This design was run with modified .lib files in place of the original ASAP7 PDK's. Gate delays, capacitances and power were changed (see the excerpt below), so these are not the results of the original ASAP7. The PDK's .lef, .gds and wire RC files are unchanged.

[src/rtl/seg_pkg.sv]
// seg_pkg: shared types and constants for the 7-segment scan controller
package seg_pkg;
  typedef enum logic {SCAN_BLANK, SCAN_ON} scan_state_t;
  localparam logic [7:0] SEG_OFF = 8'hFF;
  function automatic int cmax(input int a, input int b);
    return a > b ? a : b;
  endfunction
endpackage

[src/rtl/seg_scan_ctrl_if.sv]
// seg_scan_ctrl_if: digit data in, shared cathode/anode bus out
interface seg_scan_ctrl_if #(parameter int NUM_DIGITS = 3);
  logic [3:0]            digit_i [NUM_DIGITS-1:0];
  logic [NUM_DIGITS-1:0] en_i;
  logic [NUM_DIGITS-1:0] dp_i;
  logic [7:0]            seg_o;
  logic [NUM_DIGITS-1:0] an_o;
  logic                  frame_o;
  modport master (output digit_i, en_i, dp_i, input seg_o, an_o, frame_o);
  modport slave  (input digit_i, en_i, dp_i, output seg_o, an_o, frame_o);
endinterface

[src/rtl/hex_7seg_decoder_anode.sv]
// hex_7seg_decoder_anode: hex nibble to active-low {dp,g..a} cathodes
module hex_7seg_decoder_anode (
  input  logic       dp,
  input  logic [3:0] hex_in,
  output logic [7:0] seg_out
);
  localparam logic [6:0] LUT [16] = '{
    7'h3F, 7'h06, 7'h5B, 7'h4F, 7'h66, 7'h6D, 7'h7D, 7'h07,
    7'h7F, 7'h6F, 7'h77, 7'h7C, 7'h39, 7'h5E, 7'h79, 7'h71
  };
  assign seg_out = ~{dp, LUT[hex_in]};
endmodule

[src/rtl/seg_scan_ctrl.sv]
// seg_scan_ctrl: time-multiplexed 7-seg scanner with blanking gaps and per-frame snapshot
module seg_scan_ctrl
  import seg_pkg::*;
#(
  parameter int NUM_DIGITS   = 3,
  parameter int TICK_DIV     = 100000,
  parameter int BLANK_CYCLES = 1000
) (
  input logic            clk,
  input logic            reset,
  seg_scan_ctrl_if.slave bus
);
  localparam int CW = $clog2(cmax(TICK_DIV, BLANK_CYCLES));
  localparam int IW = $clog2(NUM_DIGITS);
  localparam logic [CW-1:0] T_LAST = CW'(TICK_DIV - 1);
  localparam logic [CW-1:0] B_LAST = CW'(BLANK_CYCLES - 1);
  localparam logic [IW-1:0] I_LAST = IW'(NUM_DIGITS - 1);

  scan_state_t           state_q, state_d;
  logic [CW-1:0]         cnt_q, cnt_d;
  logic [IW-1:0]         idx_q, idx_d;
  logic [3:0]            snap_digit_q [NUM_DIGITS-1:0];
  logic [NUM_DIGITS-1:0] snap_en_q, snap_dp_q;
  logic [NUM_DIGITS-1:0] an_q, an_d;
  logic [7:0]            seg_q, seg_d, dec_seg;
  logic                  frame_q, frame_d;
  logic                  last, take, cur_en, cur_dp;
  logic [3:0]            cur_hex;

  // Outputs are registered from the post-edge idx/snapshot, so the digit
  // being entered is selected straight from the inputs on the snapshot edge.
  always_comb begin
    last    = (state_q == SCAN_BLANK) ? cnt_q == B_LAST : cnt_q == T_LAST;
    take    = last && state_q == SCAN_BLANK;
    state_d = last ? ((state_q == SCAN_BLANK) ? SCAN_ON : SCAN_BLANK) : state_q;
    cnt_d   = last ? '0 : cnt_q + 1'b1;
    idx_d   = take ? ((idx_q == I_LAST) ? '0 : idx_q + 1'b1) : idx_q;
    frame_d = take && idx_q == I_LAST;
    cur_hex = frame_d ? bus.digit_i[idx_d] : snap_digit_q[idx_d];
    cur_en  = frame_d ? bus.en_i[idx_d] : snap_en_q[idx_d];
    cur_dp  = frame_d ? bus.dp_i[idx_d] : snap_dp_q[idx_d];
    an_d    = (state_d == SCAN_ON && cur_en) ? ~(NUM_DIGITS'(1) << idx_d) : '1;
    seg_d   = (state_d == SCAN_ON) ? dec_seg : SEG_OFF;
  end

  hex_7seg_decoder_anode u_dec (
    .dp     (cur_dp),
    .hex_in (cur_hex),
    .seg_out(dec_seg)
  );

  always_ff @(posedge clk) begin
    if (reset) begin
      state_q      <= SCAN_BLANK;
      cnt_q        <= '0;
      idx_q        <= I_LAST;
      snap_digit_q <= '{default: 4'h0};
      snap_en_q    <= '0;
      snap_dp_q    <= '0;
      an_q         <= '1;
      seg_q        <= SEG_OFF;
      frame_q      <= 1'b0;
    end else begin
      state_q <= state_d;
      cnt_q   <= cnt_d;
      idx_q   <= idx_d;
      an_q    <= an_d;
      seg_q   <= seg_d;
      frame_q <= frame_d;
      if (frame_d) begin
        snap_digit_q <= bus.digit_i;
        snap_en_q    <= bus.en_i;
        snap_dp_q    <= bus.dp_i;
      end
    end
  end

  assign bus.an_o    = an_q;
  assign bus.seg_o   = seg_q;
  assign bus.frame_o = frame_q;
endmodule

[src/flat_wrapper.sv]
// flat-port wrapper written by rule: the top's interface ports become plain ports
module seg_scan_ctrl_flat import seg_pkg::*;
#(
  parameter int NUM_DIGITS   = 3,
  parameter int TICK_DIV     = 100000,
  parameter int BLANK_CYCLES = 1000
)
  (clk, reset, bus_digit_i, bus_en_i, bus_dp_i, bus_seg_o, bus_an_o, bus_frame_o);
  seg_scan_ctrl_if #(.NUM_DIGITS(NUM_DIGITS)) bus_i ();
  input logic clk;
  input logic reset;
  input wire logic [$bits(bus_i.digit_i)-1:0] bus_digit_i;
  input wire logic [$bits(bus_i.en_i)-1:0] bus_en_i;
  input wire logic [$bits(bus_i.dp_i)-1:0] bus_dp_i;
  output wire logic [$bits(bus_i.seg_o)-1:0] bus_seg_o;
  output wire logic [$bits(bus_i.an_o)-1:0] bus_an_o;
  output wire logic [$bits(bus_i.frame_o)-1:0] bus_frame_o;
  assign bus_i.digit_i = {>>{bus_digit_i}};
  assign bus_i.en_i = bus_en_i;
  assign bus_i.dp_i = bus_dp_i;
  assign bus_seg_o = bus_i.seg_o;
  assign bus_an_o = bus_i.an_o;
  assign bus_frame_o = bus_i.frame_o;
  seg_scan_ctrl #(.NUM_DIGITS(NUM_DIGITS), .TICK_DIV(TICK_DIV), .BLANK_CYCLES(BLANK_CYCLES)) u_core (.clk(clk), .reset(reset), .bus(bus_i));
endmodule
[config.mk]
export PLATFORM = asap7
export DESIGN_NAME = seg_scan_ctrl_flat
export DESIGN_NICKNAME = d
export VERILOG_FILES = /design/src/rtl/seg_pkg.sv /design/src/rtl/seg_scan_ctrl_if.sv /design/src/rtl/hex_7seg_decoder_anode.sv /design/src/rtl/seg_scan_ctrl.sv /design/src/flat_wrapper.sv
export SDC_FILE = /design/constraint.sdc
export NUM_CORES = 1
export LEC_CHECK = 0
export ABC_CLOCK_PERIOD_IN_PS = 258
export CAP_MARGIN = 30
export CORE_AREA = 1 1 10 9.4
export CORNER = TC
export CTS_CLUSTER_SIZE = 12
export DETAILED_ROUTE_END_ITERATION = 7
export DIE_AREA = 0 0 11 10.4
export DONT_BUFFER_PORTS = 1
export PLACE_DENSITY = 0.78
export SLEW_MARGIN = 30
export SYNTH_ARGS = -nofsm -noshare
export SYNTH_HDL_FRONTEND = slang
export SYNTH_SLANG_ARGS = --single-unit
export TC_NLDM_LIB_FILES = /design/modified/asap7sc7p5t_AO_RVT_TT_nldm_211120.lib /design/modified/asap7sc7p5t_INVBUF_RVT_TT_nldm_220122.lib /design/modified/asap7sc7p5t_OA_RVT_TT_nldm_211120.lib /design/modified/asap7sc7p5t_SIMPLE_RVT_TT_nldm_211120.lib /design/modified/asap7sc7p5t_SEQ_RVT_TT_nldm_220123.lib
[constraint.sdc]
# times in ps, capacitances in fF
create_clock -name clk -period 258 [get_ports clk]
set_input_delay 51.6 -clock clk [delete_from_list [all_inputs] [get_ports clk]]
set_output_delay 51.6 -clock clk [all_outputs]
set_load 2 [all_outputs]
[asap7_excerpts/config.mk]
# Some lines of asap7/config.mk
# The design's config.mk overrides what is set with ?=.
export DONT_USE_CELLS          = *x1p*_ASAP7* *xp*_ASAP7*
export DONT_USE_CELLS          += SDF* ICG*
export IO_PLACER_H             ?= M4
export IO_PLACER_V             ?= M5
export MIN_ROUTING_LAYER       ?= M2
export MIN_CLK_ROUTING_LAYER   ?= M4
export MAX_ROUTING_LAYER       ?= M7
[asap7_excerpts/tech.lef]
# Some lines of asap7/lef/asap7_tech_1x_201209.lef
LAYER M1
  TYPE ROUTING ;
  DIRECTION VERTICAL ;
  PITCH 0.036 ;
  WIDTH 0.018 ;
END M1
LAYER M2
  TYPE ROUTING ;
  DIRECTION HORIZONTAL ;
  WIDTH 0.018 ;
  PITCH 0.045 0.036 ;
END M2
LAYER M3
  TYPE ROUTING ;
  DIRECTION VERTICAL ;
  PITCH 0.036 ;
  WIDTH 0.018 ;
END M3
LAYER M4
  TYPE ROUTING ;
  DIRECTION HORIZONTAL ;
  PITCH 0.048 ;
  WIDTH 0.024 ;
END M4
LAYER M5
  TYPE ROUTING ;
  DIRECTION VERTICAL ;
  PITCH 0.048 ;
  WIDTH 0.024 ;
END M5
LAYER M6
  TYPE ROUTING ;
  DIRECTION HORIZONTAL ;
  PITCH 0.064 ;
  WIDTH 0.032 ;
END M6
LAYER M7
  TYPE ROUTING ;
  DIRECTION VERTICAL ;
  PITCH 0.064 ;
  WIDTH 0.032 ;
  TYPE ROUTING ;
  DIRECTION VERTICAL ;
END M7
# Some lines of asap7/lef/asap7sc7p5t_28_R_1x_220121a.lef
SITE asap7sc7p5t
  CLASS CORE ;
  SIZE 0.054 BY 0.270 ;
END asap7sc7p5t
[asap7_excerpts/setRC.tcl]
# Some lines of asap7/setRC.tcl
# kohm/um and fF/um, for estimates until the routed wires are extracted.
set_layer_rc -layer M2 -resistance 4.62311E-02 -capacitance 1.84542E-01
set_layer_rc -layer M3 -resistance 3.63251E-02 -capacitance 1.53955E-01
set_layer_rc -layer M4 -resistance 2.03083E-02 -capacitance 1.89434E-01
set_layer_rc -layer M5 -resistance 1.93005E-02 -capacitance 1.71593E-01
set_layer_rc -layer M6 -resistance 1.18619E-02 -capacitance 1.76146E-01
set_layer_rc -layer M7 -resistance 1.25311E-02 -capacitance 1.47030E-01
set_wire_rc -signal -resistance 3.23151E-02 -capacitance 1.73323E-01
set_wire_rc -clock -resistance 5.13971E-02 -capacitance 1.44549E-01
[asap7_excerpts/modified/cells.lib]
/* Modified .lib (not the original ASAP7 values) */
/* Excerpt of the modified library that the flow read. Cells: for some kinds of gate, the type with
   the most instances after synthesis of run 1. Some cells of the worst setup path after synthesis
   of run 1 are included. Some of that path's arcs have their delay table, with only the index
   points near the path's slews and loads. Of an arc's conditions, only those that set its delay on
   the path are kept. Further tables are examples, with their first few index points only. Units and
   nominal conditions, the same in each file, are given once. Other cells, attributes and tables are
   omitted. */
/* /design/modified/asap7sc7p5t_AO_RVT_TT_nldm_211120.lib (modified) */
library (asap7sc7p5t_AO_RVT_TT_nldm_211120) {
  delay_model : table_lookup;
  capacitive_load_unit (1,ff);
  leakage_power_unit : "1pW";
  time_unit : "1ps";
  voltage_unit : "1V";
  nom_voltage : 0.7;
  lu_table_template (delay_template_7x7_x1) {
    variable_1 : input_net_transition;
    variable_2 : total_output_net_capacitance;
  }
  cell (AO21x1_ASAP7_75t_R) {
    area : 0.08748;
    leakage_power () {
      value : 80.0798;
    }
    pin (Y) {
      direction : output;
      function : "(A1 * A2) + (B)";
    }
    pin (A1) {
      direction : input;
      capacitance : 0.483742;
      rise_capacitance : 0.483742;
      fall_capacitance : 0.476307;
    }
    pin (A2) {
      direction : input;
      capacitance : 0.495917;
      rise_capacitance : 0.495917;
      fall_capacitance : 0.495561;
    }
    pin (B) {
      direction : input;
      capacitance : 0.496541;
      rise_capacitance : 0.491124;
      fall_capacitance : 0.496541;
    }
  }
  cell (AO221x1_ASAP7_75t_R) {
    area : 0.1458;
    pin (Y) {
      direction : output;
      function : "(A1 * A2) + (B1 * B2) + (C)";
      timing () {
        related_pin : "A2";
        timing_sense : positive_unate;
        timing_type : combinational;
        when : "(A1 * !B1 * !B2 * !C)";
        cell_rise (delay_template_7x7_x1) {
          index_1 ("5, 10");
          index_2 ("0.72, 1.44");
          values ( \
            "15.6524, 17.8576", \
            "16.3586, 18.5753" \
          );
        }
      }
    }
    pin (A1) {
      direction : input;
      capacitance : 0.410562;
      rise_capacitance : 0.404481;
      fall_capacitance : 0.410562;
    }
    pin (A2) {
      direction : input;
      capacitance : 0.380717;
      rise_capacitance : 0.378791;
      fall_capacitance : 0.380717;
    }
    pin (B1) {
      direction : input;
      capacitance : 0.450517;
      rise_capacitance : 0.450351;
      fall_capacitance : 0.450517;
    }
    pin (B2) {
      direction : input;
      capacitance : 0.42191;
      rise_capacitance : 0.42191;
      fall_capacitance : 0.417082;
    }
    pin (C) {
      direction : input;
      capacitance : 0.419042;
      rise_capacitance : 0.413469;
      fall_capacitance : 0.419042;
    }
  }
}
/* /design/modified/asap7sc7p5t_INVBUF_RVT_TT_nldm_220122.lib (modified) */
library (asap7sc7p5t_INVBUF_RVT_TT_nldm_211120) {
  lu_table_template (delay_template_7x7_x1) {
    variable_1 : input_net_transition;
    variable_2 : total_output_net_capacitance;
  }
  power_lut_template (power_template_7x7_x1) {
    variable_1 : input_transition_time;
    variable_2 : total_output_net_capacitance;
  }
  cell (BUFx2_ASAP7_75t_R) {
    area : 0.0729;
    leakage_power () {
      value : 118.691;
    }
    pin (Y) {
      direction : output;
      function : "A";
      internal_power () {
        related_pin : "A";
        rise_power (power_template_7x7_x1) {
          index_1 ("5, 10, 20");
          index_2 ("1.44, 2.88, 5.76");
          values ( \
            "0.132083, 0.138399, 0.144103", \
            "0.129312, 0.135104, 0.141564", \
            "0.123546, 0.127244, 0.131391" \
          );
        }
      }
    }
    pin (A) {
      direction : input;
      capacitance : 0.373995;
      rise_capacitance : 0.373995;
      fall_capacitance : 0.373961;
    }
  }
  cell (BUFx6f_ASAP7_75t_R) {
    area : 0.1458;
    pin (Y) {
      direction : output;
      function : "A";
      timing () {
        related_pin : "A";
        timing_sense : positive_unate;
        timing_type : combinational;
        cell_fall (delay_template_7x7_x1) {
          index_1 ("10, 20");
          index_2 ("2.88, 5.76");
          values ( \
            "15.3866, 17.3445", \
            "18.4965, 20.4266" \
          );
        }
      }
    }
    pin (A) {
      direction : input;
      capacitance : 0.842009;
      rise_capacitance : 0.841183;
      fall_capacitance : 0.842009;
    }
  }
  cell (INVx1_ASAP7_75t_R) {
    area : 0.04374;
    leakage_power () {
      value : 43.9966;
    }
    pin (Y) {
      direction : output;
      function : "!A";
      timing () {
        related_pin : "A";
        timing_sense : negative_unate;
        timing_type : combinational;
        cell_rise (delay_template_7x7_x1) {
          index_1 ("5, 10");
          index_2 ("0.72, 1.44");
          values ( \
            "4.14429, 5.90475", \
            "5.21962, 6.96954" \
          );
        }
      }
    }
    pin (A) {
      direction : input;
      capacitance : 0.477345;
      rise_capacitance : 0.477345;
      fall_capacitance : 0.477128;
    }
  }
}
/* /design/modified/asap7sc7p5t_OA_RVT_TT_nldm_211120.lib (modified) */
library (asap7sc7p5t_OA_RVT_TT_nldm_211120) {
  lu_table_template (delay_template_7x7_x1) {
    variable_1 : input_net_transition;
    variable_2 : total_output_net_capacitance;
  }
  cell (OA211x2_ASAP7_75t_R) {
    area : 0.11664;
    leakage_power () {
      value : 182.213;
    }
    pin (Y) {
      direction : output;
      function : "(A1 * B * C) + (A2 * B * C)";
    }
    pin (A1) {
      direction : input;
      capacitance : 0.395355;
      rise_capacitance : 0.39133;
      fall_capacitance : 0.395355;
    }
    pin (A2) {
      direction : input;
      capacitance : 0.418695;
      rise_capacitance : 0.418487;
      fall_capacitance : 0.418695;
    }
    pin (B) {
      direction : input;
      capacitance : 0.318988;
      rise_capacitance : 0.318988;
      fall_capacitance : 0.313915;
    }
    pin (C) {
      direction : input;
      capacitance : 0.327608;
      rise_capacitance : 0.327608;
      fall_capacitance : 0.320643;
    }
  }
  cell (OA21x2_ASAP7_75t_R) {
    area : 0.10206;
    pin (Y) {
      direction : output;
      function : "(A1 * B) + (A2 * B)";
      timing () {
        related_pin : "A2";
        timing_sense : positive_unate;
        timing_type : combinational;
        cell_rise (delay_template_7x7_x1) {
          index_1 ("5, 10, 20");
          index_2 ("1.44, 2.88, 5.76");
          values ( \
            "14.1372, 16.6713, 21.0617", \
            "15.1516, 17.6866, 22.075", \
            "17.3062, 19.8643, 24.2485" \
          );
        }
      }
    }
    pin (A1) {
      direction : input;
      capacitance : 0.449294;
      rise_capacitance : 0.443187;
      fall_capacitance : 0.449294;
    }
    pin (A2) {
      direction : input;
      capacitance : 0.473762;
      rise_capacitance : 0.472978;
      fall_capacitance : 0.473762;
    }
    pin (B) {
      direction : input;
      capacitance : 0.46385;
      rise_capacitance : 0.46385;
      fall_capacitance : 0.45774;
    }
  }
}
/* /design/modified/asap7sc7p5t_SIMPLE_RVT_TT_nldm_211120.lib (modified) */
library (asap7sc7p5t_SIMPLE_RVT_TT_nldm_211120) {
  lu_table_template (delay_template_7x7_x1) {
    variable_1 : input_net_transition;
    variable_2 : total_output_net_capacitance;
  }
  power_lut_template (power_template_7x7_x1) {
    variable_1 : input_transition_time;
    variable_2 : total_output_net_capacitance;
  }
  cell (AND3x1_ASAP7_75t_R) {
    area : 0.08748;
    leakage_power () {
      value : 125.95;
    }
    pin (Y) {
      direction : output;
      function : "(A * B * C)";
    }
    pin (A) {
      direction : input;
      capacitance : 0.418726;
      rise_capacitance : 0.418262;
      fall_capacitance : 0.418726;
    }
    pin (B) {
      direction : input;
      capacitance : 0.392641;
      rise_capacitance : 0.392641;
      fall_capacitance : 0.384182;
    }
    pin (C) {
      direction : input;
      capacitance : 0.392126;
      rise_capacitance : 0.392126;
      fall_capacitance : 0.382887;
    }
  }
  cell (AND5x2_ASAP7_75t_R) {
    area : 0.2916;
    pin (Y) {
      direction : output;
      function : "(A * B * C * D * E)";
      timing () {
        related_pin : "E";
        timing_sense : positive_unate;
        timing_type : combinational;
        cell_rise (delay_template_7x7_x1) {
          index_1 ("10, 20");
          index_2 ("5.76, 11.52");
          values ( \
            "40.6537, 51.1534", \
            "42.167, 52.6675" \
          );
        }
      }
    }
    pin (A) {
      direction : input;
      capacitance : 0.708165;
      rise_capacitance : 0.704008;
      fall_capacitance : 0.708165;
    }
    pin (B) {
      direction : input;
      capacitance : 0.673769;
      rise_capacitance : 0.673769;
      fall_capacitance : 0.64953;
    }
    pin (C) {
      direction : input;
      capacitance : 0.694251;
      rise_capacitance : 0.694251;
      fall_capacitance : 0.669544;
    }
    pin (D) {
      direction : input;
      capacitance : 0.672809;
      rise_capacitance : 0.672809;
      fall_capacitance : 0.643743;
    }
    pin (E) {
      direction : input;
      capacitance : 0.663803;
      rise_capacitance : 0.663803;
      fall_capacitance : 0.635875;
    }
  }
  cell (MAJx2_ASAP7_75t_R) {
    area : 0.13122;
    leakage_power () {
      value : 165.178;
    }
    pin (Y) {
      direction : output;
      function : "(A * B) + (A * C) + (B * C)";
      timing () {
        related_pin : "A";
        timing_sense : positive_unate;
        timing_type : combinational;
        cell_rise (delay_template_7x7_x1) {
          index_1 ("5, 10, 20");
          index_2 ("1.44, 2.88, 5.76");
          values ( \
            "11.9936, 14.1218, 17.7354", \
            "12.81, 14.934, 18.5474", \
            "14.6002, 16.7159, 20.3289" \
          );
        }
      }
    }
    pin (A) {
      direction : input;
      capacitance : 0.442237;
      rise_capacitance : 0.441968;
      fall_capacitance : 0.442237;
    }
    pin (B) {
      direction : input;
      capacitance : 0.834505;
      rise_capacitance : 0.82789;
      fall_capacitance : 0.834505;
    }
    pin (C) {
      direction : input;
      capacitance : 0.709667;
      rise_capacitance : 0.709667;
      fall_capacitance : 0.709052;
    }
  }
  cell (NAND2x1_ASAP7_75t_R) {
    area : 0.08748;
    leakage_power () {
      value : 80.2872;
    }
    pin (Y) {
      direction : output;
      function : "(!A) + (!B)";
      timing () {
        related_pin : "A";
        timing_sense : negative_unate;
        timing_type : combinational;
        cell_rise (delay_template_7x7_x1) {
          index_1 ("5, 10");
          index_2 ("0.72, 1.44, 2.88");
          values ( \
            "5.70741, 7.33772, 10.5175", \
            "6.65088, 8.3347, 11.5039" \
          );
        }
      }
      internal_power () {
        related_pin : "B";
        rise_power (power_template_7x7_x1) {
          index_1 ("5, 10");
          index_2 ("0.72, 1.44, 2.88");
          values ( \
            "0.139604, 0.145158, 0.149656", \
            "0.134112, 0.138463, 0.143496" \
          );
        }
      }
    }
    pin (A) {
      direction : input;
      capacitance : 0.81195;
      rise_capacitance : 0.81195;
      fall_capacitance : 0.782256;
    }
    pin (B) {
      direction : input;
      capacitance : 0.812071;
      rise_capacitance : 0.810851;
      fall_capacitance : 0.812071;
    }
  }
  cell (NOR2x1_ASAP7_75t_R) {
    area : 0.08748;
    leakage_power () {
      value : 91.0897;
    }
    pin (Y) {
      direction : output;
      function : "(!A * !B)";
    }
    pin (A) {
      direction : input;
      capacitance : 0.821115;
      rise_capacitance : 0.790269;
      fall_capacitance : 0.821115;
    }
    pin (B) {
      direction : input;
      capacitance : 0.834088;
      rise_capacitance : 0.834088;
      fall_capacitance : 0.832062;
    }
  }
  cell (NOR3x1_ASAP7_75t_R) {
    area : 0.16038;
    pin (Y) {
      direction : output;
      function : "(!A * !B * !C)";
      timing () {
        related_pin : "B";
        timing_sense : negative_unate;
        timing_type : combinational;
        cell_rise (delay_template_7x7_x1) {
          index_1 ("5, 10");
          index_2 ("0.72, 1.44");
          values ( \
            "8.01412, 10.0705", \
            "9.07834, 11.1413" \
          );
        }
      }
    }
    pin (A) {
      direction : input;
      capacitance : 1.07899;
      rise_capacitance : 1.07899;
      fall_capacitance : 1.07646;
    }
    pin (B) {
      direction : input;
      capacitance : 1.04813;
      rise_capacitance : 1.00612;
      fall_capacitance : 1.04813;
    }
    pin (C) {
      direction : input;
      capacitance : 1.01286;
      rise_capacitance : 0.966411;
      fall_capacitance : 1.01286;
    }
  }
  cell (OR3x1_ASAP7_75t_R) {
    area : 0.08748;
    leakage_power () {
      value : 100.762;
    }
    pin (Y) {
      direction : output;
      function : "(A) + (B) + (C)";
      timing () {
        related_pin : "B";
        timing_sense : positive_unate;
        timing_type : combinational;
        cell_rise (delay_template_7x7_x1) {
          index_1 ("5, 10, 20");
          index_2 ("0.72, 1.44");
          values ( \
            "7.1942, 8.79258", \
            "8.09328, 9.68895", \
            "9.67013, 11.2769" \
          );
        }
      }
    }
    pin (A) {
      direction : input;
      capacitance : 0.514613;
      rise_capacitance : 0.514613;
      fall_capacitance : 0.512788;
    }
    pin (B) {
      direction : input;
      capacitance : 0.481164;
      rise_capacitance : 0.471316;
      fall_capacitance : 0.481164;
    }
    pin (C) {
      direction : input;
      capacitance : 0.481413;
      rise_capacitance : 0.470647;
      fall_capacitance : 0.481413;
    }
  }
  cell (XNOR2x2_ASAP7_75t_R) {
    area : 0.16038;
    leakage_power () {
      value : 231.806;
    }
    pin (Y) {
      direction : output;
      function : "(A * B) + (!A * !B)";
      timing () {
        related_pin : "A";
        timing_sense : positive_unate;
        timing_type : combinational;
        when : "B";
        cell_rise (delay_template_7x7_x1) {
          index_1 ("5, 10, 20");
          index_2 ("1.44, 2.88");
          values ( \
            "20.1097, 23.5035", \
            "21.17, 24.5633", \
            "23.2345, 26.6166" \
          );
        }
      }
    }
    pin (A) {
      direction : input;
      capacitance : 0.797577;
      rise_capacitance : 0.794082;
      fall_capacitance : 0.797577;
    }
    pin (B) {
      direction : input;
      capacitance : 0.771085;
      rise_capacitance : 0.771085;
      fall_capacitance : 0.685331;
    }
  }
}
/* /design/modified/asap7sc7p5t_SEQ_RVT_TT_nldm_220123.lib (modified) */
library (asap7sc7p5t_SEQ_RVT_TT_nldm_220123) {
  lu_table_template (delay_template_7x7) {
    variable_1 : input_net_transition;
    variable_2 : total_output_net_capacitance;
  }
  power_lut_template (passive_power_template_7x1) {
    variable_1 : input_transition_time;
  }
  cell (DFFHQNx1_ASAP7_75t_R) {
    area : 0.2916;
    leakage_power () {
      value : 160.816;
    }
    pin (QN) {
      direction : output;
      function : "IQN";
      timing () {
        related_pin : "CLK";
        timing_sense : non_unate;
        timing_type : rising_edge;
        cell_fall (delay_template_7x7) {
          index_1 ("5, 10, 20");
          index_2 ("0.72, 1.44");
          values ( \
            "33.5934, 37.4655", \
            "34.8801, 38.7512", \
            "37.301, 41.1732" \
          );
        }
      }
    }
    pin (CLK) {
      direction : input;
      capacitance : 0.488978;
      rise_capacitance : 0.488701;
      fall_capacitance : 0.488978;
      internal_power () {
        when : "(!D * !QN)";
        fall_power (passive_power_template_7x1) {
          index_1 ("5, 10");
          values ( \
            "0.395948, 0.393579" \
          );
        }
      }
    }
    pin (D) {
      direction : input;
      capacitance : 0.575587;
      rise_capacitance : 0.575587;
      fall_capacitance : 0.572377;
    }
    ff (IQN,IQNN) {
      clocked_on : "CLK";
      next_state : "!D";
    }
  }
}
(results with the modified .lib)
# The excerpt's cells in the synthesized netlist of run 1

Instances and area:

| library cell                  | count | area (um2) |
|---|---|---|
| DFFHQNx1                      | 50    | 14.580 |
| BUFx2                         | 45    | 3.280 |
| NAND2x1                       | 33    | 2.887 |
| INVx1                         | 31    | 1.356 |
| OA211x2                       | 22    | 2.566 |
| AND3x1                        | 21    | 1.837 |
| NOR2x1                        | 16    | 1.400 |
| OR3x1                         | 14    | 1.225 |
| AO21x1                        | 9     | 0.787 |
| AO221x1                       | 7     | 1.021 |
| OA21x2                        | 5     | 0.510 |
| XNOR2x2                       | 3     | 0.481 |
| AND5x2                        | 2     | 0.583 |
| NOR3x1                        | 2     | 0.321 |
| BUFx6f                        | 2     | 0.292 |
| MAJx2                         | 1     | 0.131 |
| types not in the excerpt (18) | 66    | 7.363 |
| all cells                     | 329   | 40.620 |

# Cell delays on the worst setup path before layout of run 1

Ideal clock, no wire load.

Path type: register -> register
Clock arrival at the launching flip-flop: 0.0 ps

Arcs:

| library cell | pins      | edge in and out | slew at the input (ps) | load capacitance (fF) | cell delay (ps) |
|---|---|---|---|---|---|
| DFFHQNx1     | CLK -> QN | rise -> fall    | 0.0                    | 0.84                  | 33.0 |
| BUFx6f       | A -> Y    | fall -> fall    | 14.6                   | 3.57                  | 17.3 |
| NOR3x1       | B -> Y    | fall -> rise    | 7.7                    | 0.66                  | 8.4 |
| AND5x2       | E -> Y    | rise -> rise    | 10.8                   | 2.83                  | 35.4 |
| AND5x2       | E -> Y    | rise -> rise    | 18.2                   | 3.45                  | 37.7 |
| OA211x2      | C -> Y    | rise -> rise    | 20.3                   | 0.47                  | 18.9 |
| OA21x2       | A2 -> Y   | rise -> rise    | 7.0                    | 0.47                  | 12.8 |
| OR3x1        | B -> Y    | rise -> rise    | 5.6                    | 0.91                  | 7.7 |
| BUFx3        | A -> Y    | rise -> rise    | 6.0                    | 4.98                  | 18.4 |
| AND3x1       | A -> Y    | rise -> rise    | 16.4                   | 0.49                  | 19.1 |
| AO21x1       | B -> Y    | rise -> rise    | 8.8                    | 0.38                  | 8.2 |
| AO221x1      | A2 -> Y   | rise -> rise    | 5.3                    | 0.44                  | 14.8 |
| BUFx3        | A -> Y    | rise -> rise    | 6.8                    | 0.58                  | 12.6 |

Arrival: 244.4 ps
Required time: 248.9 ps
Slack: 4.5 ps

(results with the modified .lib)
==> insert_results.sql, run 1 <==
INSERT INTO impl_metrics (metric_group, metric, value, unit) VALUES
('synthesis', 'synth.yosys.warnings', '1', ''),
('synthesis', 'post_synth_num_cell_types', '34', ''),
('routing', 'totalWireLength', '594', 'um'),
('place', 'io_buffer_count', '0', ''),
('clock_network', 'number_of_setup_buffers_added_after_cts', '0', ''),
('worst_setup_path', 'reg2regPathDepth', '9', ''),
('worst_setup_path', 'worst_ep_arrival_time', '288', 'ps'),
('synthesis', 'yosys_most_used_dff', 'DFFHQNx1_ASAP7_75t_R', ''),
('status', 'run_status', 'completed', ''),
('routing', 'detail_route.vias_per_cell', '6.76', ''),
('routing', 'dr.first_iter.drc_count', '75', ''),
('sta', 'worst_slew_pin_slew', '66.5', 'ps'),
('floorplan', 'fp.dieH', '10.4', 'um'),
('sta', 'timing.final.setup_violations', '0', ''),
('worst_setup_path', 'buf_inv_stages_crit_path', '0', ''),
('clock_network', 'cts_root_buffer', 'BUFx2_ASAP7_75t_R', ''),
('clock_network', 'tritoncts.num_buffers', '5', ''),
('clock_network', 'tritoncts', 'built', ''),
('synthesis', 'ys_seq_elements', '50', ''),
('sta', 'layout_worst_path_cycle_share', '97.5', '%'),
('sta', 'period_minus_slack', '252', 'ps'),
('worst_setup_path', 'worst_ep_required_time', '294', 'ps'),
('synthesis', 'avgSynthCellArea', '0.123', 'sq um'),
('layout', 'layout-area-overhead-vs-synth', '-0.503', '%'),
('synthesis', 'syn_inst', '329', ''),
('worst_hold_path', 'min_path_type', 'in2reg', ''),
('worst_setup_path', 'crit_path_top_delay_cell', 'DFFHQNx1_ASAP7_75t_R', ''),
('routing', 'routed-via-count', '2412', ''),
('place', 'hpwl', '454', 'um'),
('place', 'dp.cells', '347', ''),
('routing', 'drtAntennaViolNets', '0', ''),
('worst_setup_path', 'reg2reg_from', 'u_core.cnt_q[1]', ''),
('clock_network', 'cts-root-to-sink-buffers', '2', ''),
('sta', 'fmax', '3970', 'MHz'),
('clock_network', 'cts_max_level', '2', ''),
('sta', 'rsz0062_at_grt', 'no', ''),
('sta', 'finalClockSkew', '6.04', 'ps'),
('sta', 'max_slew_vio_count', '0', ''),
('worst_setup_path', 'crit_fanout', '6', ''),
('power', 'static-leakage-power', '36.2', 'nW'),
('worst_setup_path', 'cp_top_family', 'simple AND/OR/NAND/NOR gates', ''),
('global_route', 'maximum_number_of_pins_on_one_net_before_global_route_repair', '22', ''),
('floorplan', 'effective_utilization_at_floorplan', '55.9', '%'),
('synthesis', 'async_flop_share', '0', '%'),
('floorplan', 'die_w', '11', 'um'),
('worst_setup_path', 'worst-setup-path-type', 'reg2reg', ''),
('floorplan', 'io_pins', '32', ''),
('worst_setup_path', 'timing.critical_path.slowest_cell_delay', '54', 'ps'),
('worst_setup_path', 'levels_on_crit_path', '9', ''),
('global_route', 'grt_usage', '6.47', '%'),
('routing', 'drt_drc_violations_left', '0', ''),
('clock_network', 'clkSinkCount', '50', ''),
('power', 'power.ir.vdd_worst', '2.43', 'mV'),
('global_route', 'wire_length_of_the_first_global_routing_pass', '990', 'um'),
('global_route', 'grt.overflow.total', '0', ''),
('synthesis', 'mappedNetlistArea', '40.6', 'sq um'),
('routing', 'drt-wirelength-per-cell', '1.66', 'um'),
('synthesis', 'yosysSeqAreaShare', '35.9', '%'),
('layout', 'utilization', '55.7', '%'),
('sta', 'final.setup.tns', '0', 'ps'),
('worst_setup_path', 'setup.worst_path.start_class', 'flop', ''),
('layout', 'num_antenna_cells', '0', ''),
('clock_network', 'worst_skew_pair.late_latency', '47', 'ps'),
('worst_setup_path', 'path_cells', 'NOR3x1 > AND5x2 > AND5x2 > AND2x2 > OA211x2 > AO21x1 > OR2x2 > AND2x2 > AO221x1', ''),
('floorplan', 'die_area', '114', 'sq um'),
('worst_setup_path', 'regToRegSetupSlack', '6', 'ps'),
('worst_setup_path', 'critical_path.endpoint_type', 'flop', ''),
('worst_setup_path', 'setup_crit_start', 'u_core.cnt_q[1]', ''),
('sta', 'slew-limit-headroom', '79.2', '%'),
('layout', 'num-nets-final', '316', ''),
('global_route', 'vias_in_the_first_global_route', '2218', '');
-- timing repair --
action	CTS	global route
hold buffers	1	1
hold endpoints to repair	2	1
resized for setup	0	0
-- cells in the final DEF (no fill, tap or decap), types with 2 or more instances in the layout --
cell type and n:
XOR2x2_ASAP7_75t_R 2, NOR3x1_ASAP7_75t_R 2, NOR2x1_ASAP7_75t_R 16, OA211x2_ASAP7_75t_R 22, NAND2x1_ASAP7_75t_R 33, AO221x1_ASAP7_75t_R 7, XNOR2x2_ASAP7_75t_R 3, AOI21x1_ASAP7_75t_R 2
OR4x1_ASAP7_75t_R 9, BUFx6f_ASAP7_75t_R 9, BUFx2_ASAP7_75t_R 7, AND5x2_ASAP7_75t_R 2, OAI21x1_ASAP7_75t_R 6, OR3x1_ASAP7_75t_R 14, AND4x1_ASAP7_75t_R 5, AND2x2_ASAP7_75t_R 16
AO21x1_ASAP7_75t_R 9, OA21x2_ASAP7_75t_R 5, XNOR2x1_ASAP7_75t_R 2, INVx1_ASAP7_75t_R 33, DFFHQNx1_ASAP7_75t_R 50, AND3x1_ASAP7_75t_R 21, AOI22x1_ASAP7_75t_R 2, OR2x2_ASAP7_75t_R 11
-- metrics by stage --
| stage | cell area [sq um] | setup WS [ps] | hold WS, ps | power, W |
|---|---|---|---|---|
| 6_report | 40.4 | 6.38 | 6.49 | 0.000253 |
| 3_5_place_dp | 39.7 | 13.6 | 38.6 | 0.000173 |
| 2_1_floorplan | 40.6 | 4.50 | 36.5 | 0.000174 |
| 4_1_cts | 40.3 | 7.43 | 1.71 | 0.000255 |
| 3_3_place_gp | 39.7 | 15.5 | 37.9 | 0.000173 |
| 5_1_grt | 40.4 | 0.175 | 4.96 | 0.000262 |
-- flip-flops by register name, summed over array words and instances, names as in the netlist --
signal,count
u_core.cnt_q,17
u_core.idx_q,2
u_core.snap_en_q,3
u_core.state_q,1
u_core.bus.frame_o,1
u_core.snap_digit_q,12
u_core.bus.seg_o,8
u_core.snap_dp_q,3
u_core.bus.an_o,3
-- cell type report --
type | count | area [sq um]
Fill cell | 355 | 32.2
Multi-Input combinational cell | 197 | 20.7
Sequential cell | 50 | 14.6
Tap cell | 60 | 1.75
Timing Repair Buffer | 11 | 1.46
Inverter | 31 | 1.36
Clock buffer | 5 | 0.365
Clock inverter | 3 | 0.175
-- cell usage after synthesis, types with 2 or more instances --
library cell,n,area share (%)
BUFx6f_ASAP7_75t_R,2,0.72
INVx1_ASAP7_75t_R,31,3.3
DFFHQNx1_ASAP7_75t_R,50,36
AO221x1_ASAP7_75t_R,7,2.5
OR2x2_ASAP7_75t_R,11,2.4
AND2x2_ASAP7_75t_R,16,3.4
XNOR2x1_ASAP7_75t_R,2,0.86
AOI22x1_ASAP7_75t_R,2,0.72
XOR2x2_ASAP7_75t_R,2,0.79
OR4x1_ASAP7_75t_R,9,2.3
BUFx2_ASAP7_75t_R,45,8.1
AND5x2_ASAP7_75t_R,2,1.4
NAND2x1_ASAP7_75t_R,33,7.1
XNOR2x2_ASAP7_75t_R,3,1.2
AND4x1_ASAP7_75t_R,5,1.3
AOI21x1_ASAP7_75t_R,2,0.57
AND3x1_ASAP7_75t_R,21,4.5
OA21x2_ASAP7_75t_R,5,1.3
AO21x1_ASAP7_75t_R,9,1.9
OAI21x1_ASAP7_75t_R,6,1.7
NOR3x1_ASAP7_75t_R,2,0.79
NOR2x1_ASAP7_75t_R,16,3.4
OR3x1_ASAP7_75t_R,14,3.0
BUFx3_ASAP7_75t_R,3,0.65
OA211x2_ASAP7_75t_R,22,6.3
-- kinds of logic after synthesis --
kind of cell | count (synthesis) | synth area share (%)
buf+inv | 82 | 13.1
compound gates | 60 | 18.2
xor+xnor | 7 | 2.84
flops | 50 | 35.9
simple gates | 129 | 29.6
fa+ha+maj | 1 | 0.323
-- power by group --
group	total (W)	internal (W)	switching, W
combinational	0.00000746	0.00000403	0.00000340
sequential	0.000159	0.000158	0.00000147
clock	0.0000869	0.0000181	0.0000688
-- worst min-delay path by stage --
stage                   startpoint                  end  slack (ps)  cells past startpoint
2_1_floorplan  u_core.snap_en_q[0]  u_core.snap_en_q[0]          37                      1
3_3_place_gp   u_core.snap_en_q[0]  u_core.snap_en_q[0]          38                      1
5_1_grt                bus_en_i[2]  u_core.snap_en_q[2]           5                      1
4_1_cts                bus_en_i[0]  u_core.snap_en_q[0]           2                      2
6_report                     reset  u_core.snap_en_q[0]           6                      2
3_5_place_dp   u_core.snap_en_q[0]  u_core.snap_en_q[0]          39                      1
-- per-layer routing --
| layer | routed length, um | global-route usage, % | vias up |
|---|---|---|---|
| M1 | - | - | 1015 |
| M2 | 251 | 15.5 | 1273 |
| M3 | 265 | 11.8 | 105 |
| M4 | 60 | 2.44 | 19 |
| M5 | 16 | 2.00 | 0 |
| M6 | 0 | 0 | 0 |
| M7 | 0 | 0 | - |
Power figures use the tool's default switching activity.
==> run 2, diff against run 1 <==
Settings changed: REMOVE_ABC_BUFFERS from default to 1.
(results with the modified .lib)
==> run 2 against run 1 <==
Compared with the run above: power grew 5.7%; die area is the same; via count grew 4.6%; utilization grew 0.76 points; register-to-register slack is essentially flat; critical path depth is the same; sequential share of layout area shrank 0.49 points; first-iteration DRC count grew 57%; final cell count is the same; clock-buffer cell count is the same; combinational power grew 11%; critical path type unchanged; largest cell class unchanged; largest power group unchanged.
==> insert_results.sql, run 2 (synthesized netlist as in run 1, its figures left out) <==
INSERT INTO impl_metrics (metric_group, metric, value, unit) VALUES
('sta', 'layout_worst_path_cycle_share', '97.2', '%'),
('power', 'power_per_cell_area', '6540', 'nW/um^2'),
('floorplan', 'die_area', '114', 'sq um'),
('layout', 'num_antenna_cells', '0', ''),
('sta', 'finalClockSkew', '5.64', 'ps'),
('layout', 'final_common_cell', 'DFFHQNx1_ASAP7_75t_R', ''),
('sta', 'period_minus_slack', '251', 'ps'),
('global_route', 'maximum_number_of_pins_on_one_net_before_global_route_repair', '24', ''),
('routing', 'drtPass1Iterations', '4', ''),
('place', 'hpwl', '473', 'um'),
('sta', 'final.hold.worst_slack', '5.28', 'ps'),
('layout', 'registers.top_by_ff_count', 'u_core.cnt_q', ''),
('routing', 'routed-via-count', '2522', ''),
('worst_setup_path', 'worst_ep_arrival_time', '291', 'ps'),
('floorplan', 'rows', '30', ''),
('routing', 'drt_drc_violations_left', '0', ''),
('sta', 'max_slew_vio_count', '0', ''),
('worst_setup_path', 'crit_path_top_delay_cell', 'DFFHQNx1_ASAP7_75t_R', ''),
('layout', 'final_cell_mix', '50 x DFFHQNx1_ASAP7_75t_R, 33 x NAND2x1_ASAP7_75t_R, 31 x INVx1_ASAP7_75t_R', ''),
('clock_network', 'cts_max_level', '2', ''),
('clock_network', 'worst_skew_pair.late_latency', '51', 'ps'),
('place', 'gpl.final_weighted_congestion', '0.554', ''),
('worst_hold_path', 'min_path_type', 'in2reg', ''),
('sta', 'hold_viol_final', '0', ''),
('floorplan', 'effective_utilization_at_floorplan', '55.9', '%'),
('sta', 'fmax', '3990', 'MHz'),
('worst_setup_path', 'setup.worst_path.start_class', 'flop', ''),
('clock_network', 'clkSinkCount', '50', ''),
('layout', 'layout-drive-gt1-share', '29.6', '%'),
('power', 'p_total', '0.000268', 'W'),
('worst_setup_path', 'worst_ep_required_time', '298', 'ps'),
('clock_network', 'cts-root-to-sink-buffers', '2', ''),
('floorplan', 'io_pins', '32', ''),
('layout', 'largest_reg_flops', '17', ''),
('worst_setup_path', 'timing.critical_path.slowest_cell_delay', '57', 'ps'),
('worst_setup_path', 'path_cells', 'NOR3x1 > AND5x2 > AND5x2 > AND3x1 > AO221x1 > AO221x1 > AND2x2 > AND3x1 > OR4x1', ''),
('worst_setup_path', 'cp_top_family', 'simple AND/OR/NAND/NOR gates', ''),
('global_route', 'vias_in_the_first_global_route', '2366', ''),
('power', 'static-leakage-power', '36.7', 'nW'),
('routing', 'totalWireLength', '632', 'um'),
('worst_setup_path', 'worst-setup-path-type', 'reg2reg', ''),
('sta', 'rsz0062_at_grt', 'no', ''),
('floorplan', 'core_area', '72.6', 'sq um'),
('status', 'run_status', 'completed', ''),
('routing', 'detail_route.vias_per_cell', '7.06', ''),
('global_route', 'grt_usage', '7.01', '%'),
('clock_network', 'tritoncts.num_buffers', '5', ''),
('clock_network', 'cts_root_buffer', 'BUFx2_ASAP7_75t_R', ''),
('layout', 'multi_input_area', '21.0', 'sq um'),
('sta', 'worst_slew_pin_slew', '70.7', 'ps'),
('sta', 'timing.final.setup_violations', '0', ''),
('worst_setup_path', 'crit_fanout', '6', ''),
('floorplan', 'die_w', '11', 'um'),
('place', 'dp.cells', '346', ''),
('global_route', 'wire_length_of_the_first_global_routing_pass', '1.07', 'mm'),
('floorplan', 'fp.dieH', '10.4', 'um'),
('layout', 'layout-area-overhead-vs-synth', '0.861', '%'),
('layout', 'num-nets-final', '316', ''),
('global_route', 'grt.overflow.total', '0', ''),
('power', 'power.ir.vdd_worst', '2.19', 'mV'),
('layout', 'fin_cells', '357', ''),
('routing', 'drt-wirelength-per-cell', '1.77', 'um'),
('routing', 'drtAntennaViolNets', '0', ''),
('clock_network', 'clock_pin_slew_worst_setup_and_hold_paths', '44', 'ps'),
('layout', 'register_area', '14.6', 'sq um'),
('routing', 'dr.first_iter.drc_count', '118', ''),
('worst_setup_path', 'buf_inv_stages_crit_path', '0', ''),
('layout', 'layout.filler_cells', '384', ''),
('sta', 'slew-limit-headroom', '77.9', '%'),
('worst_setup_path', 'critical_path.endpoint_type', 'flop', ''),
('clock_network', 'tritoncts', 'built', ''),
('place', 'io_buffer_count', '0', ''),
('flow_run', 'max_cap_viols', '0', '');
==> run 2: cell types whose count changed in the layout (fill, tap and decap cells not counted), sizes merged <==
cell     delta
CKINVDC     +1
INV         -1
==> run 2: repair_timing <==
action | in CTS | in global routing
setup endpoints to repair | 0 | 5
hold endpoints to repair | 2 | 0
hold buffers | 2 | 0
setup buffers | 0 | 1
gates resized for setup | 0 | 4
==> run 2: worst reg2reg max path: stages, from the launching register on <==
cell                  delay, ps
DFFHQNx1_ASAP7_75t_R         57
NOR3x1_ASAP7_75t_R           11
AND5x2_ASAP7_75t_R           37
AND5x2_ASAP7_75t_R           34
AND3x1_ASAP7_75t_R           21
AO221x1_ASAP7_75t_R          19
AO221x1_ASAP7_75t_R          18
AND2x2_ASAP7_75t_R           19
AND3x1_ASAP7_75t_R           19
OR4x1_ASAP7_75t_R             8
==> run 2: final cells by class <==
class,instances,area share (%)
clock buffer,5,0.890
sequential,50,35.6
multi-input combinational,197,51.1
timing repair buffer,11,3.56
clock inverter,3,1.25
tap,60,4.27
inverter,31,3.31
==> run 2: stage by stage <==
step | instance area [sq um] | util, % | setup TNS (ps) | setup WS [ps]
5_1_grt | 41.0 | 56.4 | 0 | 1.93
2_1_floorplan | 36.7 | - | -63.2 | -17.4
4_1_cts | 40.6 | 55.9 | 0 | 0.118
3_3_place_gp | 39.6 | 54.5 | 0 | 10.1
3_5_place_dp | 39.6 | 54.5 | 0 | 6.34
6_report | 41.0 | 56.4 | 0 | 7.24
==> run 2: path summary, 6_finish.rpt <==
kind,to,slack (ps),cells past startpoint,start
min reg2reg,u_core.snap_dp_q[0],42,2,u_core.snap_dp_q[0]
max,u_core.bus.seg_o[0],7,9,u_core.cnt_q[0]
max reg2reg,u_core.bus.seg_o[0],7,9,u_core.cnt_q[0]
min,u_core.snap_dp_q[2],5,1,bus_dp_i[2]
==> run 2: where the power goes <==
group	internal, W	leakage (nW)	switching [W]
logic	0.00000468	28.5	0.00000356
registers	0.000157	7.60	0.00000147
clock network	0.0000214	0.602	0.0000793
total	0.000184	36.7	0.0000844
==> run 2: routing by layer <==
| layer | up-vias | global-route usage, % | wire length [um] |
|---|---|---|---|
| M1 | 1015 | - | - |
| M2 | 1336 | 15.5 | 242 |
| M3 | 144 | 13.6 | 311 |
| M4 | 27 | 1.99 | 48 |
| M5 | 0 | 3.19 | 30 |
| M6 | 0 | 0 | 0 |
| M7 | - | 0 | 0 |
==> run 3, diff against run 2 <==
Settings changed: ABC_AREA from default to 1, CORE_AREA 1 1 10 9.4 to 1 1 10.6 9.8, DIE_AREA 0 0 11 10.4 to 0 0 11.6 10.8, PLACE_DENSITY 0.78 to 0.79.
(results with the modified .lib)
==> run 3 against run 2 <==
Compared with the run above: critical path depth grew 8; clock skew grew 0.57 ps; highest routed layer unchanged; clock-buffer cell count is the same; maximum frequency grew 4.3%; largest power group unchanged; largest cell class unchanged; synthesized cell count grew 19%; sequential power is essentially flat.
==> insert_results.sql, run 3 <==
INSERT INTO impl_metrics (metric_group, metric, value, unit) VALUES
('layout', 'layout.filler_cells', '417', ''),
('clock_network', 'cts_root_buffer', 'BUFx2_ASAP7_75t_R', ''),
('routing', 'totalWireLength', '640', 'um'),
('global_route', 'vias_in_the_first_global_route', '2601', ''),
('floorplan', 'effective_utilization_at_floorplan', '55.3', '%'),
('place', 'hpwl', '499', 'um'),
('layout', 'layout-area-overhead-vs-synth', '3.13', '%'),
('status', 'run_status', 'completed', ''),
('synthesis', 'avgSynthCellArea', '0.116', 'sq um'),
('global_route', 'maximum_number_of_pins_on_one_net_before_global_route_repair', '21', ''),
('flow_run', 'max_cap_viols', '0', ''),
('layout', 'multi_input_area', '25.5', 'sq um'),
('worst_setup_path', 'timing.critical_path.slowest_cell_delay', '51', 'ps'),
('sta', 'max_slew_vio_count', '0', ''),
('global_route', 'globalRoutem2Util', '16.2', '%'),
('worst_setup_path', 'crit_path_top_delay_cell', 'DFFHQNx1_ASAP7_75t_R', ''),
('clock_network', 'clkSinkCount', '50', ''),
('clock_network', 'cts-root-to-sink-buffers', '2', ''),
('layout', 'fin_cells', '448', ''),
('place', 'gpl.final_weighted_congestion', '0.531', ''),
('synthesis', 'yosys_most_used_dff', 'DFFHQNx1_ASAP7_75t_R', ''),
('clock_network', 'cts_max_level', '2', ''),
('sta', 'fmax', '4160', 'MHz'),
('clock_network', 'tritoncts', 'built', ''),
('place', 'dp.cells', '432', ''),
('power', 'power_per_cell_area', '5670', 'nW/um^2'),
('worst_setup_path', 'path_cells', 'BUFx6f > NAND2x1 > INVx1 > AOI21x1 > NOR2x1 > NAND3x2 > OAI21x1 > NAND2x2 > NOR2x2 > NAND2x1 > NAND2x1 > AOI21x1 > INVx3 > OR2x2 > NAND2x1 > NAND2x1 > NAND2x2', ''),
('synthesis', 'synth.yosys.warnings', '1', ''),
('layout', 'largest_reg_flops', '17', ''),
('sta', 'worst_slew_pin_slew', '78.0', 'ps'),
('worst_setup_path', 'crit_fanout', '6', ''),
('synthesis', 'ys_seq_elements', '50', ''),
('power', 'p_total', '0.000267', 'W'),
('sta', 'finalClockSkew', '6.20', 'ps'),
('synthesis', 'synthDominantCellAreaShare', '31.9', '%'),
('synthesis', 'synth_area_leader', 'DFFHQNx1_ASAP7_75t_R', ''),
('worst_setup_path', 'critical_path.endpoint_type', 'flop', ''),
('floorplan', 'core_area', '82.6', 'sq um'),
('layout', 'utilization', '57.0', '%'),
('clock_network', 'postCtsHoldBufs', '8', ''),
('synthesis', 'post-synth-top-count-cell', 'NAND2x1_ASAP7_75t_R', ''),
('routing', 'drtAntennaViolNets', '0', ''),
('layout', 'final_common_cell', 'NAND2x1_ASAP7_75t_R', ''),
('clock_network', 'post_cts_resized', '0', ''),
('worst_setup_path', 'regToRegSetupSlack', '18', 'ps'),
('floorplan', 'fp.dieH', '10.8', 'um'),
('layout', 'num-nets-final', '403', ''),
('layout', 'layout-drive-gt1-share', '18.0', '%'),
('place', 'io_buffer_count', '0', ''),
('routing', 'drt_drc_violations_left', '0', ''),
('sta', 'period_minus_slack', '240', 'ps'),
('sta', 'final.setup.tns', '0', 'ps'),
('global_route', 'wire_length_of_the_first_global_routing_pass', '1.11', 'mm'),
('routing', 'detail_route.vias_per_cell', '6.08', ''),
('clock_network', 'worst_skew_pair.late_latency', '50', 'ps'),
('global_route', 'globalRoutem4Util', '2.13', '%'),
('synthesis', 'post_synth_num_cell_types', '27', ''),
('sta', 'timing.final.ws_setup', '17.5', 'ps'),
('layout', 'register_area', '14.6', 'sq um'),
('worst_setup_path', 'worst-setup-path-type', 'reg2reg', ''),
('floorplan', 'die_w', '11.6', 'um'),
('power', 'power.ir.vdd_worst', '2.38', 'mV'),
('routing', 'routed-via-count', '2724', ''),
('clock_network', 'number_of_setup_buffers_added_after_cts', '0', ''),
('sta', 'layout_worst_path_cycle_share', '93.2', '%'),
('layout', 'num_antenna_cells', '0', ''),
('sta', 'hold_viol_final', '0', ''),
('clock_network', 'clock_pin_slew_worst_setup_and_hold_paths', '45', 'ps'),
('synthesis', 'syn_inst', '393', ''),
('routing', 'drt-wirelength-per-cell', '1.43', 'um'),
('global_route', 'grt_usage', '6.72', '%'),
('clock_network', 'tritoncts.num_buffers', '5', ''),
('layout', 'final_cell_mix', '84 x NAND2x1_ASAP7_75t_R, 59 x INVx1_ASAP7_75t_R, 50 x DFFHQNx1_ASAP7_75t_R', ''),
('routing', 'dr.first_iter.drc_count', '77', ''),
('sta', 'rsz0062_at_grt', 'no', ''),
('sta', 'slew-limit-headroom', '75.6', '%'),
('worst_setup_path', 'critical-path-top-cell-by-count', 'NAND2x1_ASAP7_75t_R', ''),
('floorplan', 'io_pins', '32', ''),
('global_route', 'grt.overflow.total', '0', ''),
('global_route', 'grt-busiest-layer', 'M2', ''),
('worst_hold_path', 'min_path_type', 'in2reg', ''),
('global_route', 'm3_usage', '12.3', '%'),
('synthesis', 'async_flop_share', '0', '%'),
('worst_setup_path', 'setup.worst_path.start_class', 'flop', ''),
('floorplan', 'die_area', '125', 'sq um'),
('place', 'pre_cts_setup_slack', '22.5', 'ps'),
('synthesis', 'synth_area_leaders', 'DFFHQNx1_ASAP7_75t_R 32%, NAND2x1_ASAP7_75t_R 16%, AOI21x1_ASAP7_75t_R 5.9%', ''),
('synthesis', 'mappedNetlistArea', '45.7', 'sq um'),
('layout', 'registers.top_by_ff_count', 'u_core.cnt_q', ''),
('routing', 'drtPass1Iterations', '3', ''),
('synthesis', 'yosys-top-cells-count', '84 x NAND2x1_ASAP7_75t_R, 59 x INVx1_ASAP7_75t_R, 50 x DFFHQNx1_ASAP7_75t_R, 30 x NOR2x1_ASAP7_75t_R, 25 x BUFx2_ASAP7_75t_R', ''),
('power', 'static-leakage-power', '37.7', 'nW'),
('worst_setup_path', 'worst_ep_arrival_time', '281', 'ps'),
('sta', 'timing.final.setup_violations', '0', ''),
('synthesis', 'yosysSeqAreaShare', '31.9', '%'),
('floorplan', 'rows', '32', ''),
('worst_setup_path', 'worst_ep_required_time', '298', 'ps');
[run 3: cell count changes after synthesis, sizes merged, moves of 6 or more]
cell | previous run | this run
OR4 | 9 | 0
INV | 31 | 67
AND2 | 16 | 6
OA21 | 5 | 11
NAND3 | 0 | 15
AO221 | 7 | 0
BUF | 51 | 29
NAND2 | 33 | 94
OA211 | 22 | 2
AND3 | 21 | 15
AO21 | 9 | 16
OR2 | 11 | 1
NOR2 | 16 | 36
AOI21 | 2 | 23
[run 3: cell type report]
| type | count | share of cell area [%] |
|---|---|---|
| sequential | 50 | 31.0 |
| clock inverter | 3 | 1.05 |
| multi-input combinational | 247 | 54.2 |
| clock buffer | 5 | 0.774 |
| tap | 64 | 3.96 |
| timing repair buffer | 12 | 2.48 |
| inverter | 67 | 6.53 |
[run 3: worst paths after layout]
kind / start / endpoint / depth (start not counted)
max: u_core.state_q / u_core.bus.seg_o[3] / 17
min: bus_digit_i[11] / u_core.snap_digit_q[11] / 1
max reg2reg: u_core.state_q / u_core.bus.seg_o[3] / 17
min reg2reg: u_core.snap_digit_q[5] / u_core.snap_digit_q[5] / 2
[run 3: critical path, delay by kind of cell (launching register included)]
family / cells / cell delay (ps)
flip-flops: 1 / 51
AO/OA/AOI/OAI: 3 / 46
AND/OR/NAND/NOR: 11 / 93
buffers and inverters: 3 / 38
[run 3: cell families (layout without fill, tap and decap cells)]
| group | after synthesis | after routing | share of synthesized area [%] |
|---|---|---|---|
| AO/OA/AOI/OAI | 66 | 66 | 15.6 |
| XOR/XNOR | 1 | 1 | 0.351 |
| buffers and inverters | 96 | 87 | 12.1 |
| flip-flops | 50 | 50 | 31.9 |
| AND/OR/NAND/NOR | 180 | 180 | 40.0 |
[run 3: metal layers]
metal,wire (um),vias to the layer above
M7,0,-
M6,0,0
M5,28,0
M4,51,21
M3,282,97
M2,277,1433
M1,-,1173
[run 3: power breakdown]
group / total, W / internal, W / switching [W] / leakage, nW
Combinational: 0.00000907 / 0.00000402 / 0.00000501 / 29.5
Clock: 0.0000993 / 0.0000214 / 0.0000779 / 0.595
Sequential: 0.000158 / 0.000157 / 0.00000108 / 7.60
[run 3: through the flow]
step                hold WS (ps)  cell area [sq um]
floorplan                   38.8               43.2
global placement            40.3               45.6
detailed placement          40.3               45.6
CTS                         3.79               47.1
global route               0.625               47.1
finish                      4.59               47.1
